`config.mk`:
```
export PLATFORM = asap7
export DESIGN_NAME = gb_cpu_regfile_wr_sched
export DESIGN_NICKNAME = d
export VERILOG_FILES = /design/src/rtl/gb_cpu_common_pkg.sv /design/src/rtl/gb_cpu_regfile_wr_sched.sv
export SDC_FILE = /design/constraint.sdc
export NUM_CORES = 1
export LEC_CHECK = 0
export BUFFER_PORTS_ARGS = -buffer_cell BUFx2_ASAP7_75t_R
export CAP_MARGIN = 20
export CORE_UTILIZATION = 25
export CORNER = BC
export CTS_BUF_LIST = BUFx4_ASAP7_75t_R
export DETAILED_ROUTE_END_ITERATION = 10
export PLACE_DENSITY = 0.57
export SLEW_MARGIN = 10
export SYNTH_ARGS = -nofsm -noshare
export SYNTH_HDL_FRONTEND = slang
export SYNTH_SLANG_ARGS = --single-unit
export TNS_END_PERCENT = 30
```
`constraint.sdc`:
```
# times in ps, capacitances in fF
create_clock -name clk -period 195 [get_ports clk]
set_input_delay 39 -clock clk [delete_from_list [all_inputs] [get_ports clk]]
set_output_delay 39 -clock clk [all_outputs]
set_load 0.5 [all_outputs]
```
`src/rtl/gb_cpu_common_pkg.sv`:
```
// Shared register-file encodings and write-request payloads for the CPU datapath.
package gb_cpu_common_pkg;

  typedef enum logic [2:0] {
    REG_A, REG_F, REG_B, REG_C, REG_D, REG_E, REG_H, REG_L
  } regfile_r8_t;

  typedef enum logic [2:0] {
    REG_AF, REG_BC, REG_DE, REG_HL, REG_SP
  } regfile_r16_t;

  typedef struct packed {
    logic z;
    logic n;
    logic h;
    logic c;
  } alu_flags_t;

  typedef struct packed {
    regfile_r8_t req;
    logic [7:0]  data;
    alu_flags_t  flags;
    logic        skip_flags;
  } alu_wr_t;

  typedef struct packed {
    regfile_r8_t req;
    logic [7:0]  data;
  } bus_wr_t;

endpackage

```
`src/rtl/gb_cpu_regfile_wr_sched.sv`:
```
// Register-file write-port scheduler: passes non-overlapping writes through
// and replays footprint-conflicting lower-priority writes (IDU > ALU > BUS).
module gb_cpu_regfile_wr_sched
  import gb_cpu_common_pkg::*;
(
  input  logic         clk,
  input  logic         reset,
  input  regfile_r8_t  alu_req,
  input  logic [7:0]   alu_data,
  input  alu_flags_t   alu_flags,
  input  logic         alu_skip_flags,
  input  logic         alu_wren,
  input  regfile_r16_t idu_req,
  input  logic [15:0]  idu_data,
  input  logic         idu_wren,
  input  regfile_r8_t  data_bus_req,
  input  logic [7:0]   data_bus_data,
  input  logic         data_bus_wren,
  output regfile_r8_t  rf_alu_req,
  output logic [7:0]   rf_alu_data,
  output alu_flags_t   rf_alu_flags,
  output logic         rf_alu_skip_flags,
  output logic         rf_alu_wren,
  output regfile_r16_t rf_idu_req,
  output logic [15:0]  rf_idu_data,
  output logic         rf_idu_wren,
  output regfile_r8_t  rf_data_bus_req,
  output logic [7:0]   rf_data_bus_data,
  output logic         rf_data_bus_wren,
  output logic         stall,
  output logic         sched_err
);

  localparam int unsigned NREG = 8;

  typedef enum logic {ST_RUN, ST_DRAIN} state_t;

  state_t  state_q, state_d;
  alu_wr_t pend_alu_q, pend_alu_d;
  bus_wr_t pend_bus_q, pend_bus_d;
  logic    pend_alu_vld_q, pend_alu_vld_d;
  logic    pend_bus_vld_q, pend_bus_vld_d;
  logic    sched_err_q, sched_err_d;

  logic [NREG-1:0] idu_fp, alu_fp, bus_fp, pend_alu_fp, pend_bus_fp;

  // One-hot set of 8-bit registers touched by a single-register write.
  function automatic logic [NREG-1:0] fp_r8(input regfile_r8_t r);
    logic [NREG-1:0] m;
    m    = '0;
    m[r] = 1'b1;
    return m;
  endfunction

  function automatic logic [NREG-1:0] fp_alu(input regfile_r8_t r, input logic skip);
    return fp_r8(r) | (skip ? NREG'(0) : fp_r8(REG_F));
  endfunction

  // SP lives outside the 8-bit file, so it never overlaps anything.
  function automatic logic [NREG-1:0] fp_r16(input regfile_r16_t r);
    logic [NREG-1:0] m;
    case (r)
      REG_AF:  m = fp_r8(REG_A) | fp_r8(REG_F);
      REG_BC:  m = fp_r8(REG_B) | fp_r8(REG_C);
      REG_DE:  m = fp_r8(REG_D) | fp_r8(REG_E);
      REG_HL:  m = fp_r8(REG_H) | fp_r8(REG_L);
      default: m = '0;
    endcase
    return m;
  endfunction

  assign idu_fp      = idu_wren       ? fp_r16(idu_req) : '0;
  assign alu_fp      = alu_wren       ? fp_alu(alu_req, alu_skip_flags) : '0;
  assign bus_fp      = data_bus_wren  ? fp_r8(data_bus_req) : '0;
  assign pend_alu_fp = pend_alu_vld_q ? fp_alu(pend_alu_q.req, pend_alu_q.skip_flags) : '0;
  assign pend_bus_fp = pend_bus_vld_q ? fp_r8(pend_bus_q.req) : '0;

  always_comb begin
    state_d           = state_q;
    pend_alu_d        = pend_alu_q;
    pend_bus_d        = pend_bus_q;
    pend_alu_vld_d    = pend_alu_vld_q;
    pend_bus_vld_d    = pend_bus_vld_q;
    sched_err_d       = sched_err_q;
    rf_alu_req        = alu_req;
    rf_alu_data       = alu_data;
    rf_alu_flags      = alu_flags;
    rf_alu_skip_flags = alu_skip_flags;
    rf_alu_wren       = 1'b0;
    rf_idu_req        = idu_req;
    rf_idu_data       = idu_data;
    rf_idu_wren       = 1'b0;
    rf_data_bus_req   = data_bus_req;
    rf_data_bus_data  = data_bus_data;
    rf_data_bus_wren  = 1'b0;

    case (state_q)
      ST_RUN: begin
        rf_idu_wren = idu_wren;
        if (alu_wren) begin
          if (|(alu_fp & idu_fp)) begin
            pend_alu_vld_d = 1'b1;
            pend_alu_d     = '{req: alu_req, data: alu_data, flags: alu_flags,
                               skip_flags: alu_skip_flags};
          end else begin
            rf_alu_wren = 1'b1;
          end
        end
        // BUS yields to the ALU request whether it issued or was captured.
        if (data_bus_wren) begin
          if (|(bus_fp & (idu_fp | alu_fp))) begin
            pend_bus_vld_d = 1'b1;
            pend_bus_d     = '{req: data_bus_req, data: data_bus_data};
          end else begin
            rf_data_bus_wren = 1'b1;
          end
        end
        if (pend_alu_vld_d || pend_bus_vld_d) state_d = ST_DRAIN;
      end
      ST_DRAIN: begin
        sched_err_d = sched_err_q | alu_wren | idu_wren | data_bus_wren;
        if (pend_alu_vld_q) begin
          rf_alu_req        = pend_alu_q.req;
          rf_alu_data       = pend_alu_q.data;
          rf_alu_flags      = pend_alu_q.flags;
          rf_alu_skip_flags = pend_alu_q.skip_flags;
          rf_alu_wren       = 1'b1;
          pend_alu_vld_d    = 1'b0;
        end
        if (pend_bus_vld_q && !(|(pend_alu_fp & pend_bus_fp))) begin
          rf_data_bus_req  = pend_bus_q.req;
          rf_data_bus_data = pend_bus_q.data;
          rf_data_bus_wren = 1'b1;
          pend_bus_vld_d   = 1'b0;
        end
        if (!pend_alu_vld_d && !pend_bus_vld_d) state_d = ST_RUN;
      end
      default: state_d = ST_RUN;
    endcase

    // Nothing reaches the register file while reset is held.
    if (!reset) begin
      rf_alu_wren      = 1'b0;
      rf_idu_wren      = 1'b0;
      rf_data_bus_wren = 1'b0;
    end
  end

  always_ff @(posedge clk or negedge reset) begin
    if (!reset) begin
      state_q        <= ST_RUN;
      pend_alu_q     <= '0;
      pend_bus_q     <= '0;
      pend_alu_vld_q <= 1'b0;
      pend_bus_vld_q <= 1'b0;
      sched_err_q    <= 1'b0;
    end else begin
      state_q        <= state_d;
      pend_alu_q     <= pend_alu_d;
      pend_bus_q     <= pend_bus_d;
      pend_alu_vld_q <= pend_alu_vld_d;
      pend_bus_vld_q <= pend_bus_vld_d;
      sched_err_q    <= sched_err_d;
    end
  end

  assign stall     = (state_q == ST_DRAIN);
  assign sched_err = sched_err_q;

endmodule

```
Yosys cells after proc, flatten, opt, wreduce, memory -nomap -nowiden
Cells that the tools add are included.
Widths: inputs -> output; s select.

word-level totals
  register bits = 31
  input bits = 51
  logic and storage cells = 104

operators by class
  order comparisons = 8
  equal/unequal tests = 3
  mux-type cells = 54
  bitwise operators = 10
  reduce and logical (&&, ||, !) cells = 16

operator list
  cell                count
  $mux 8              9
  $pmux 8 s4          1
  $mux 1              27
  $and 8x8->8         3
  $reduce_or 8->1     3
  $lt 3x4->1 const B  4
  $or 8x2->8          2
  $demux 1 s3         4
  $ge 3x1->1 const B  4
  $mux 3              4
  $pmux 1 s2          5
  $mux 4              2
  $or 8x8->8          1
  $eq 3x2->1 const B  2
  $logic_and 1x1->1   6
  $reduce_and 3->1    2
  $mux 2              2
  $eq 3x1->1 const B  1
  $logic_not 1->1     3
  $logic_not 3->1     1
  $or 1x1->1          3
  $logic_or 1x1->1    1
  $not 1->1           1

Longest topological paths before layout
Gate-level depths: netlist of the first run.

  word-level depth = 16
  mapped depth = 8
  depth with buffers taken out = 6

Worst setup path after synthesis of the first run
OpenSTA, ideal clock, no wires.

  path kind = register to output
  from = register pend_bus_q[10] (netlist bit)
  to = output rf_data_bus_data[1]
  data arrival time = 181.2 ps
  data required time = 156.0 ps
  slack = -25.2 ps
  stages on the path, launching flop included = 8
  path buffers = 1
  path through = DFFASRHQNx1 -> XNOR2x2 -> AND3x1 -> OA21x2 -> OR3x2 -> BUFx3 -> NOR2x1 -> AO21x1

on the way
  cells in the longest elaborated chain, start to end = 11
  elaborated cells between the ends (all ways) = 12
  those cells by class = 2 x order compare; 5 x mux; 1 x bitwise; 4 x reduce/logical

ends and longest elaborated chain
  item                                                                   RTL line                        text
  start: declaration                                                     gb_cpu_regfile_wr_sched.sv:40   bus_wr_t pend_bus_q, pend_bus_d;
  start signal: assignment                                               gb_cpu_regfile_wr_sched.sv:160  pend_bus_q <= pend_bus_d;
  $lt 3x4->1 (not written as such) / $ge 3x1->1 (equally long branches)  gb_cpu_regfile_wr_sched.sv:51   m[r] = 1'b1;
  $logic_and 1x1->1 (not written as such)                                gb_cpu_regfile_wr_sched.sv:51
  $mux 1 (not written as such)                                           gb_cpu_regfile_wr_sched.sv:51
  $demux 1 s3 *                                                          gb_cpu_regfile_wr_sched.sv:51
  $mux 8 *                                                               gb_cpu_regfile_wr_sched.sv:76   assign pend_bus_fp = pend_bus_vld_q ? fp_r8(pend_bus_q.req) : '0;
  $and 8x8->8 *                                                          gb_cpu_regfile_wr_sched.sv:130  if (pend_bus_vld_q && !(|(pend_alu_fp & pend_bus_fp))) begin
  $reduce_or 8->1 *                                                      gb_cpu_regfile_wr_sched.sv:130
  $logic_not 1->1 *                                                      gb_cpu_regfile_wr_sched.sv:130
  $logic_and 1x1->1 *                                                    gb_cpu_regfile_wr_sched.sv:130
  $mux 8 *                                                               gb_cpu_regfile_wr_sched.sv:130
  $mux 8 *                                                               gb_cpu_regfile_wr_sched.sv:97   case (state_q)
  end: declaration                                                       gb_cpu_regfile_wr_sched.sv:28   output logic [7:0] rf_data_bus_data,

Every way passes the cells marked *; elsewhere a longest branch is shown, timed or not.

Final worst setup path of the first run
  from = register pend_bus_q[9] (netlist bit)
  to = output rf_data_bus_data[2]

The elaborated chain is that of the path after synthesis.

==> results of run 1 <==
## synth_stat cells
| cell | number |
|---|---|
| NAND2x1 | 17 |
| NAND3x1 | 1 |
| INVx2 | 1 |
| AND4x2 | 1 |
| BUFx2 | 27 |
| DFFASRHQNx1 | 31 |
| AND3x1 | 10 |
| TIEHIx1 | 1 |
| OR4x1 | 1 |
| XNOR2x2 | 4 |
| AO22x1 | 1 |
| BUFx3 | 6 |
| AND4x1 | 5 |
| AO21x2 | 8 |
| OR2x2 | 2 |
| AO32x1 | 2 |
| OA211x2 | 11 |
| AO21x1 | 32 |
| XNOR2x1 | 1 |
| NOR2x1 | 30 |
| OR3x2 | 1 |
| OAI21x1 | 1 |
| BUFx6f | 2 |
| AO221x2 | 1 |
| AO221x1 | 2 |
| INVx1 | 23 |
| INVx4 | 1 |
| OA21x2 | 21 |
| OR3x1 | 2 |
| AOI21x1 | 3 |
## final cells by class
type	count	area (µm²)
fillers	630	81.14
multi-input cells	157	15.47
flip-flops and latches	31	11.75
repair buffers	109	9.258
well taps	82	2.391
tie cells	31	1.356
inverters	25	1.152
clock buffers	5	0.5103
clock inverters	2	0.1166
## layout by cell type (no fill, tap or decap), drive strengths merged
| master | instances |
|---|---|
| BUF | 114 |
| AO21 | 40 |
| DFFASRHQN | 31 |
| TIEHI | 31 |
| NOR2 | 30 |
| INV | 27 |
| OA21 | 21 |
| NAND2 | 17 |
| OA211 | 11 |
| AND3 | 10 |
| AND4 | 6 |
| XNOR2 | 5 |
| AOI21 | 3 |
| AO221 | 3 |
| OR3 | 3 |
| OR2 | 2 |
| AO32 | 2 |
| AO22 | 1 |
| OR4 | 1 |
| NAND3 | 1 |
| OAI21 | 1 |
## state kept, by name, indices dropped and copies added (netlist names)
name            flops
sched_err           1
stall               1
pend_alu_vld_q      1
pend_bus_vld_q      1
pend_bus_q         11
pend_alu_q         16
## cell families (layout without fill, tap and decap cells)
| group | count (synthesis) | count (layout) | share of synthesized area |
|---|---|---|---|
| AND/OR/NAND/NOR | 70 | 70 | 0.2028 |
| XOR/XNOR | 5 | 5 | 0.02617 |
| flip-flops | 31 | 31 | 0.3766 |
| other | 1 | 31 | 0.001402 |
| buffers and inverters | 60 | 141 | 0.1262 |
| AO/OA/AOI/OAI | 82 | 82 | 0.2668 |
## critical path, stage by stage, from the launching register on
cell,delay [ps]
DFFASRHQNx1,45
XNOR2x2,27
AND3x1,12
OA21x2,17
OR3x2,29
BUFx3,19
NOR2x1,7
AO21x1,12
BUFx2,13
## power breakdown
part / leakage (nW) / internal (mW) / switching, mW
combinational: 18.6 / 0.423 / 0.291
clock: 0.446 / 0.0647 / 0.0845
sequential: 3.69 / 0.413 / 0.0948
total: 22.7 / 0.901 / 0.470
## per-layer routing
metal  up-vias  global-route usage  share of wire  wire length (µm)
M1        1007                   -              -                 -
M2        1407              0.1083           0.38               279
M3         114              0.1064           0.49               360
M4          72             0.01726          0.064                47
M5           6             0.02614          0.064                47
M6           0            0.001067         0.0014                 1
M7           -                   0              0                 0
## timing repair
item,in CTS,in global routing
cloned,0,0
pin swaps,0,0
hold buffers,1,0
gates resized for setup,14,0
setup buffers,2,0
endpoints found under the hold margin,3,0
endpoints found under the setup margin,31,31
## path summary, 6_finish.rpt
path | startpoint | endpoint | slack (ps)
max | pend_bus_q[9] | rf_data_bus_data[2] | -68
min reg2reg | sched_err | sched_err | 46
min in group clk | alu_data[3] | pend_alu_q[8] | 13
min | reset | pend_bus_q[1] | 5
max in group asynchronous | reset | pend_alu_q[10] | 147
max reg2reg | stall | pend_alu_q[10] | 25
==> flow_summary.json, run 1 <==
{
  "wl_per_cell_um": 1.665,
  "chipHeight_um": 13.17,
  "cp.required_ps": 156,
  "netlist_area_um2": 31.20,
  "period_needed_ps": 263.1,
  "final_hold_viol_count": 0,
  "hold_ws_ps": 4.560,
  "clockRootBuffer": "BUFx4",
  "yosys.area.top_type": "DFFASRHQNx1",
  "drc": 0,
  "fin_ws_ps": -68.08,
  "firstDrtPassIters": 2,
  "cp_max_fo": 4,
  "drtAntennaViolNets": 0,
  "grt_pass1_wl_mm": 1.200,
  "antenna_cells": 0,
  "synth.distinct_cells": 30,
  "cts_tree": "done",
  "row_count": 41,
  "crit_arrival_ps": 224,
  "die_area_um2": 173.5,
  "clock_latency_ps": 41,
  "synth-seq-cells": 31,
  "max_clock_freq_ghz": 3.801,
  "max-slew-margin-rel": 0.8837,
  "maxCapViolations": 0,
  "postRouteWirelength_um": 736,
  "grt_pass1_vias": 2612,
  "hpwl_um": 578.3,
  "path_clk_slew_ps": 16,
  "area_growth_pct": 34.63,
  "grt_usage": 0.05273,
  "cts_buffer_depth": 2,
  "worst_r2r_path_depth": 5,
  "place.gp.congestion": 0.5311,
  "netlist_instances": 249,
  "total_power_mw": 1.371,
  "cts_num_sinks": 31,
  "vias": 2606,
  "overflow": 0,
  "outcome": "finished with violations",
  "hold_path_class": "in -> async",
  "grt_max_degree": 21,
  "maxSlewViolCount": 0,
  "worst_pin_slew_ps": 37.22,
  "drt-initial-drc-count": 54,
  "ios": 102,
  "finalSetupViolations": 31,
  "fin_cells": 442,
  "cts_buffers": 5,
  "port_buffers": 69,
  "seq_area_frac_synth": 0.3766,
  "fin_util": 0.3411,
  "dp_slack_ps": -27.12,
  "vias_per_cell": 5.896,
  "die_w_um": 13.17,
  "tns_ps": -1206,
  "violations": "negative setup slack",
  "ys_warn_count": 1,
  "rsz0062_at_grt": "true",
  "critPathCaptureType": "primary output",
  "postPlaceCellArea_um2": 40.79,
  "placed_cells": 432,
  "startpoint_type": "register",
  "fin_skew_ps": 2.245,
  "crit_type": "reg -> out",
  "design_area_um2": 42.01,
  "peakVddDrop_uv": 8120,
  "finalCritPeriodShare": 1.349,
  "synth_top_area_frac": 0.3766,
  "start_util": 0.2534,
  "netlist_top_cells_area": "DFFASRHQNx1 38%, AO21x1 9.0%, NOR2x1 8.4%, OA21x2 6.9%, BUFx2 6.3%",
  "synth.avg_cell_area_um2": 0.1253,
  "layout-drive-gt1-share": 0.4639,
  "nets": 411,
  "p_leak_nw": 22.75,
  "core_um2": 123.1,
  "cts_max_level": 2,
  "powerDensity_nw_per_um2": 32640
}
Note: power is estimated with default switching activity, not from simulation.
==> run 2: changes to the inputs <==
==> constraint.sdc (replaced) <==
# times in ps, capacitances in fF
create_clock -name clk -period 195 [get_ports clk]
set_input_delay 39 -clock clk [delete_from_list [all_inputs] [get_ports clk]]
set_output_delay 39 -clock clk [all_outputs]
set_load 10 [all_outputs]
==> run 2 against run 1 <==
The run still ends with negative setup slack unresolved. Sequential power is 1% higher. Critical path depth stayed put. Count of clock-buffer cells in the layout is 1 higher. Global-route usage is 0.054 points higher. Sequential share of layout area is 1.7 points lower. Power is 26% higher. Non-clock buffer count is 6 higher. Via count is 0.81% higher. Critical endpoint is now rf_data_bus_req[2]. Largest cell class unchanged.
==> flow_summary.json, run 2 (synthesized netlist as in run 1, its figures left out) <==
{
  "outcome": "finished with violations",
  "violations": "negative setup slack",
  "row_count": 41,
  "startpoint_type": "register",
  "core_um2": 123.1,
  "pwr-share-seq": 0.297,
  "die_w_um": 13.17,
  "finalCritPeriodShare": 1.404,
  "ios": 102,
  "chipHeight_um": 13.17,
  "cts_buffer_depth": 2,
  "antenna_cells": 0,
  "worst_pin_slew_ps": 54.65,
  "hold_path_class": "in -> async",
  "drc": 0,
  "max-slew-margin-rel": 0.8292,
  "cts_tree": "done",
  "area_growth_pct": 43.13,
  "switching_power_mw": 0.7239,
  "fill_cells": 616,
  "drtAntennaViolNets": 0,
  "grt_usage": 0.05326,
  "largest_reg_flops": 16,
  "power.internal_mw": 1.004,
  "sequential_cell_area_um2": 11.75,
  "finalSetupViolations": 31,
  "rsz0062_at_grt": "true",
  "max_clock_freq_ghz": 3.651,
  "cts_num_sinks": 31,
  "drt-initial-drc-count": 65,
  "critPathCaptureType": "primary output",
  "fin_util": 0.3627,
  "cp.required_ps": 156,
  "maxCapViolations": 0,
  "p_clk_frac": 0.087,
  "powerDensity_nw_per_um2": 38700,
  "firstDrtPassIters": 3,
  "hpwl_um": 597.3,
  "nets": 417,
  "peakVddDrop_uv": 9878,
  "cts_max_level": 2,
  "sw_frac_of_total": 0.4189,
  "combPwrFrac": 0.616,
  "layout-drive-gt1-share": 0.5068,
  "maxSlewViolCount": 0,
  "cts_buffers": 5,
  "cp_max_fo": 6,
  "p_leak_nw": 25.83,
  "crit_arrival_ps": 235,
  "mostFrequentLayoutCells": "41 x BUFx2, 35 x BUFx6f, 34 x BUFx3",
  "port_buffers": 69,
  "period_needed_ps": 273.9,
  "final_common_cell": "BUFx2",
  "grt_pass1_wl_mm": 1.208,
  "vias_per_cell": 5.877,
  "fin_skew_ps": 1.825,
  "start_util": 0.2534,
  "overflow": 0,
  "wl_per_cell_um": 1.694,
  "total_power_mw": 1.728,
  "top_regs": "pend_alu_q: 16 flops, pend_bus_q: 11 flops",
  "place.gp.congestion": 0.5242,
  "fin_ws_ps": -78.87,
  "die_area_um2": 173.5,
  "grt_pass1_vias": 2576,
  "clock_latency_ps": 40,
  "multi_input_area_um2": 15.75,
  "postRouteWirelength_um": 757,
  "clockRootBuffer": "BUFx4",
  "path_clk_slew_ps": 14,
  "grt_max_degree": 25,
  "regMostFlops": "pend_alu_q",
  "vias": 2627,
  "crit_type": "reg -> out",
  "final_hold_viol_count": 0
}
==> run 2: cell types whose count changed in the layout (fill, tap and decap cells not counted), moves of 2 or more <==
cell / change
AO21x1: -11
AO21x2: +11
BUFx2: -18
BUFx3: -8
BUFx4f: +5
BUFx6f: +28
INVx2: -2
NOR2x1: -2
NOR2x2: +2
==> run 2: area by class of cell <==
cell class / instances / share of cell area
sequential: 31 / 0.2631
clock buffer: 6 / 0.01371
tie: 31 / 0.03036
timing repair buffer: 115 / 0.2609
inverter: 25 / 0.02579
multi-input combinational: 157 / 0.3526
tap: 82 / 0.05354
==> run 2: final timing paths <==
check	startpoint	end	slack [ps]	cells past startpoint
max	pend_bus_q[8]	rf_data_bus_req[2]	-79	8
min	reset	pend_bus_q[5]	10	2
min in group clk	alu_flags[3]	pend_alu_q[4]	13	2
min reg2reg	sched_err	sched_err	48	2
max reg2reg	stall	pend_alu_q[2]	31	5
max in group asynchronous	reset	pend_alu_q[8]	135	3
==> run 2: per-layer routing <==
| metal | GRT usage | vias to the layer above | wire length (µm) |
|---|---|---|---|
| M1 | - | 1016 | - |
| M2 | 0.1058 | 1403 | 275 |
| M3 | 0.1065 | 123 | 369 |
| M4 | 0.01862 | 85 | 51 |
| M5 | 0.03109 | 0 | 60 |
| M6 | 0 | 0 | 0 |
| M7 | 0 | - | 0 |
==> run 2: power groups by stage <==
stage / registers [mW] / clock network (mW) / logic, mW
final: 0.514 / 0.151 / 1.06
after global placement: 0.516 / 0 / 0.950
after floorplan: 0.518 / 0 / 0.740
after CTS: 0.515 / 0.155 / 1.07
after detailed placement: 0.517 / 0 / 0.952
after global routing: 0.521 / 0.162 / 1.10
==> run 2: repair_timing <==
action,in CTS,in global routing
gates resized for setup,89,2
endpoints found under the hold margin,7,0
hold buffers,1,0
endpoints found under the setup margin,31,31
gates cloned,1,0
setup buffers,1,0
pin swaps,3,2
==> run 2: per-stage QoR <==
stage | setup slack (ps) | area, µm² | cells | hold slack (ps) | setup TNS (ps)
after global placement | -39.63 | 41.54 | 438 | 43.10 | -942.7
after CTS | -78.56 | 44.61 | 447 | 10.41 | -1478
final | -78.87 | 44.66 | 447 | 10.00 | -1459
after global routing | -85.07 | 44.66 | 447 | 9.446 | -1660
after floorplan | -37.93 | 32.95 | 279 | 22.10 | -424.4
after detailed placement | -40.64 | 41.54 | 438 | 43.47 | -985.9
==> run 2: worst max-delay path, cell delays in order, from the launching register on <==
cell         delay, ps
DFFASRHQNx1         48
XNOR2x2             27
AND3x1              11
OA21x2              17
OR3x2               32
BUFx6f              19
NOR2x1               8
AO21x2              14
BUFx6f              16
==> run 3: changes to the inputs <==
PLACE_DENSITY = 0.55   (was 0.57)
SLEW_MARGIN = default   (was 10)
clock period = 280 ps   (was 195 ps; I/O delays follow)
==> run 3 against run 2 <==
The flow still finishes with violations (negative setup slack). Final cell count down 6.0%. Power down 36%. Critical path depth unchanged. Die area unchanged. First-iteration DRC count down 35%. Clock skew about the same. Count of clock-buffer cells in the layout unchanged. Worst hold slack better by 11 ps. Critical path type unchanged. Largest power group unchanged.
==> flow_summary.json, run 3 (synthesized netlist as in run 1, its figures left out) <==
{
  "max_clock_freq_ghz": 3.432,
  "outcome": "finished with violations",
  "path_common_cell": "BUFx6f",
  "hpwl_um": 538.4,
  "die_w_um": 13.17,
  "startpoint_type": "register",
  "path_cells": "XNOR2x2, AND3x1, OA21x2, OR3x2, BUFx6f, NOR2x1, AO21x1, BUFx6f",
  "max-slew-margin-rel": 0.8089,
  "chipHeight_um": 13.17,
  "tns_ps": -112.9,
  "powerDensity_nw_per_um2": 27320,
  "cts_buffer_depth": 2,
  "cts_max_level": 2,
  "vias": 2506,
  "critPathCaptureType": "primary output",
  "largest_reg_flops": 16,
  "antenna_cells": 0,
  "route.m4.wl_um": 48,
  "final_common_cell": "BUFx2",
  "ios": 102,
  "period_needed_ps": 291.4,
  "postPlaceCellArea_um2": 38.20,
  "cts_tree": "done",
  "sequential_cell_area_um2": 11.75,
  "nets": 388,
  "fill_cells": 648,
  "r2r-start": "stall",
  "crit_type": "reg -> out",
  "cp_max_fo": 6,
  "m3_length_um": 366,
  "drtAntennaViolNets": 0,
  "cp.required_ps": 224,
  "cpLargestDelayFamily": "simple AND/OR/NAND/NOR gates",
  "p_leak_nw": 21.50,
  "crit_arrival_ps": 235,
  "r2r_slack_ps": 114,
  "finalCritPeriodShare": 1.041,
  "grt_max_degree": 33,
  "regMostFlops": "pend_alu_q",
  "vias_per_cell": 5.967,
  "violations": "negative setup slack",
  "cts_num_sinks": 31,
  "dp_slack_ps": 7.756,
  "total_power_mw": 1.110,
  "endpoint": "rf_data_bus_req[2]",
  "worst-path-stages": 8,
  "fin_ws_ps": -11.39,
  "mostFrequentLayoutCells": "57 x BUFx2, 32 x AO21x1, 31 x DFFASRHQNx1, 31 x TIEHIx1, 30 x NOR2x1",
  "worst_r2r_path_depth": 5,
  "fin_util": 0.3299,
  "die_area_um2": 173.5,
  "max_stage_delay_ps": 47,
  "multi_input_area_um2": 15.47,
  "fin_skew_ps": 1.794,
  "wl_m2_um": 266,
  "crit_buf_inv": 2,
  "top_regs": "pend_alu_q: 16 flops, pend_bus_q: 11 flops",
  "design_area_um2": 40.62,
  "port_buffers": 69,
  "peakVddDrop_uv": 5051,
  "grt_pass1_wl_mm": 1.141,
  "postRouteWirelength_um": 735,
  "finalSetupViolations": 12,
  "hold_path_class": "in -> async",
  "maxSlewViolCount": 0,
  "grt_pass1_vias": 2389,
  "firstDrtPassIters": 3,
  "place.gp.congestion": 0.5378,
  "worst_path_max_delay_cell": "DFFASRHQNx1",
  "path_clk_slew_ps": 15,
  "cts_buffers": 5,
  "overflow": 0,
  "rsz0062_at_grt": "true",
  "drc": 0,
  "clock_latency_ps": 40,
  "drt-initial-drc-count": 42,
  "worst_pin_slew_ps": 61.14,
  "final_hold_viol_count": 0,
  "reg2reg_to": "pend_alu_q[12]",
  "core_um2": 123.1,
  "clockRootBuffer": "BUFx4",
  "layout-drive-gt1-share": 0.4290,
  "row_count": 41,
  "ctsHoldBuffers": 0,
  "area_growth_pct": 30.19,
  "startpoint": "pend_bus_q[8]",
  "wl_per_cell_um": 1.750,
  "start_util": 0.2534,
  "grt_usage": 0.05119,
  "maxCapViolations": 0
}
## run 3: cell count changes in the layout (fill, tap and decap cells not counted)
cell,change
AO21x1,+11
AO21x2,-11
BUFx12f,+1
BUFx2,+16
BUFx3,-22
BUFx4f,-4
BUFx6f,-20
INVx2,+2
NOR2x1,+2
NOR2x2,-2
## run 3: report_power, final
group          total, mW  internal (mW)  switching (mW)
Sequential         0.355          0.287          0.0672
Combinational      0.642          0.279           0.363
Clock              0.113         0.0534          0.0598
## run 3: what timing repair did
| item | CTS | global route |
|---|---|---|
| setup buffers | 5 | 0 |
| gates cloned | 1 | 1 |
| setup endpoints to repair | 12 | 12 |
| resized for setup | 38 | 2 |
| pin swaps | 2 | 2 |
| endpoints found under the hold margin | 0 | 0 |
## run 3: worst min-delay path by stage
stage | start | end | slack, ps | depth (start not counted)
final | reset | pend_alu_q[5] | 21 | 1
after global routing | reset | pend_alu_q[8] | 19 | 1
after CTS | reset | pend_alu_q[8] | 21 | 1
after detailed placement | pend_alu_vld_q | pend_alu_vld_q | 45 | 1
after global placement | pend_alu_vld_q | pend_alu_vld_q | 44 | 1
after floorplan | reset | pend_alu_q[0] | 39 | 0
## run 3: area by class of cell
class | instances | share of cell area
clock buffer | 6 | 0.01508
sequential | 31 | 0.2893
timing repair buffer | 86 | 0.1913
multi-input combinational | 157 | 0.3808
tap | 82 | 0.05887
inverter | 25 | 0.02836
tie | 31 | 0.03338
clock inverter | 2 | 0.002871
## run 3: worst register-to-register path: cells and delay by family, from the launching register on
| kind | cells | stage delay (ps) |
|---|---|---|
| buf+inv | 2 | 52 |
| flops | 1 | 46 |
| simple gates | 2 | 39 |
| compound gates | 1 | 17 |
## run 3: per-stage QoR
step	cells	hold WS, ps
2_1_floorplan	279	39.10
3_3_place_gp	405	44.37
3_5_place_dp	405	45.22
4_1_cts	419	21.20
5_1_grt	420	19.13
6_report	420	20.72
## run 3: per-layer routing
metal,vias up,GRT usage,part of all wire
M7,-,0,0
M6,0,0.001778,0.0014
M5,8,0.02685,0.071
M4,75,0.01681,0.065
M3,129,0.1041,0.50
M2,1333,0.1023,0.36
M1,961,-,-
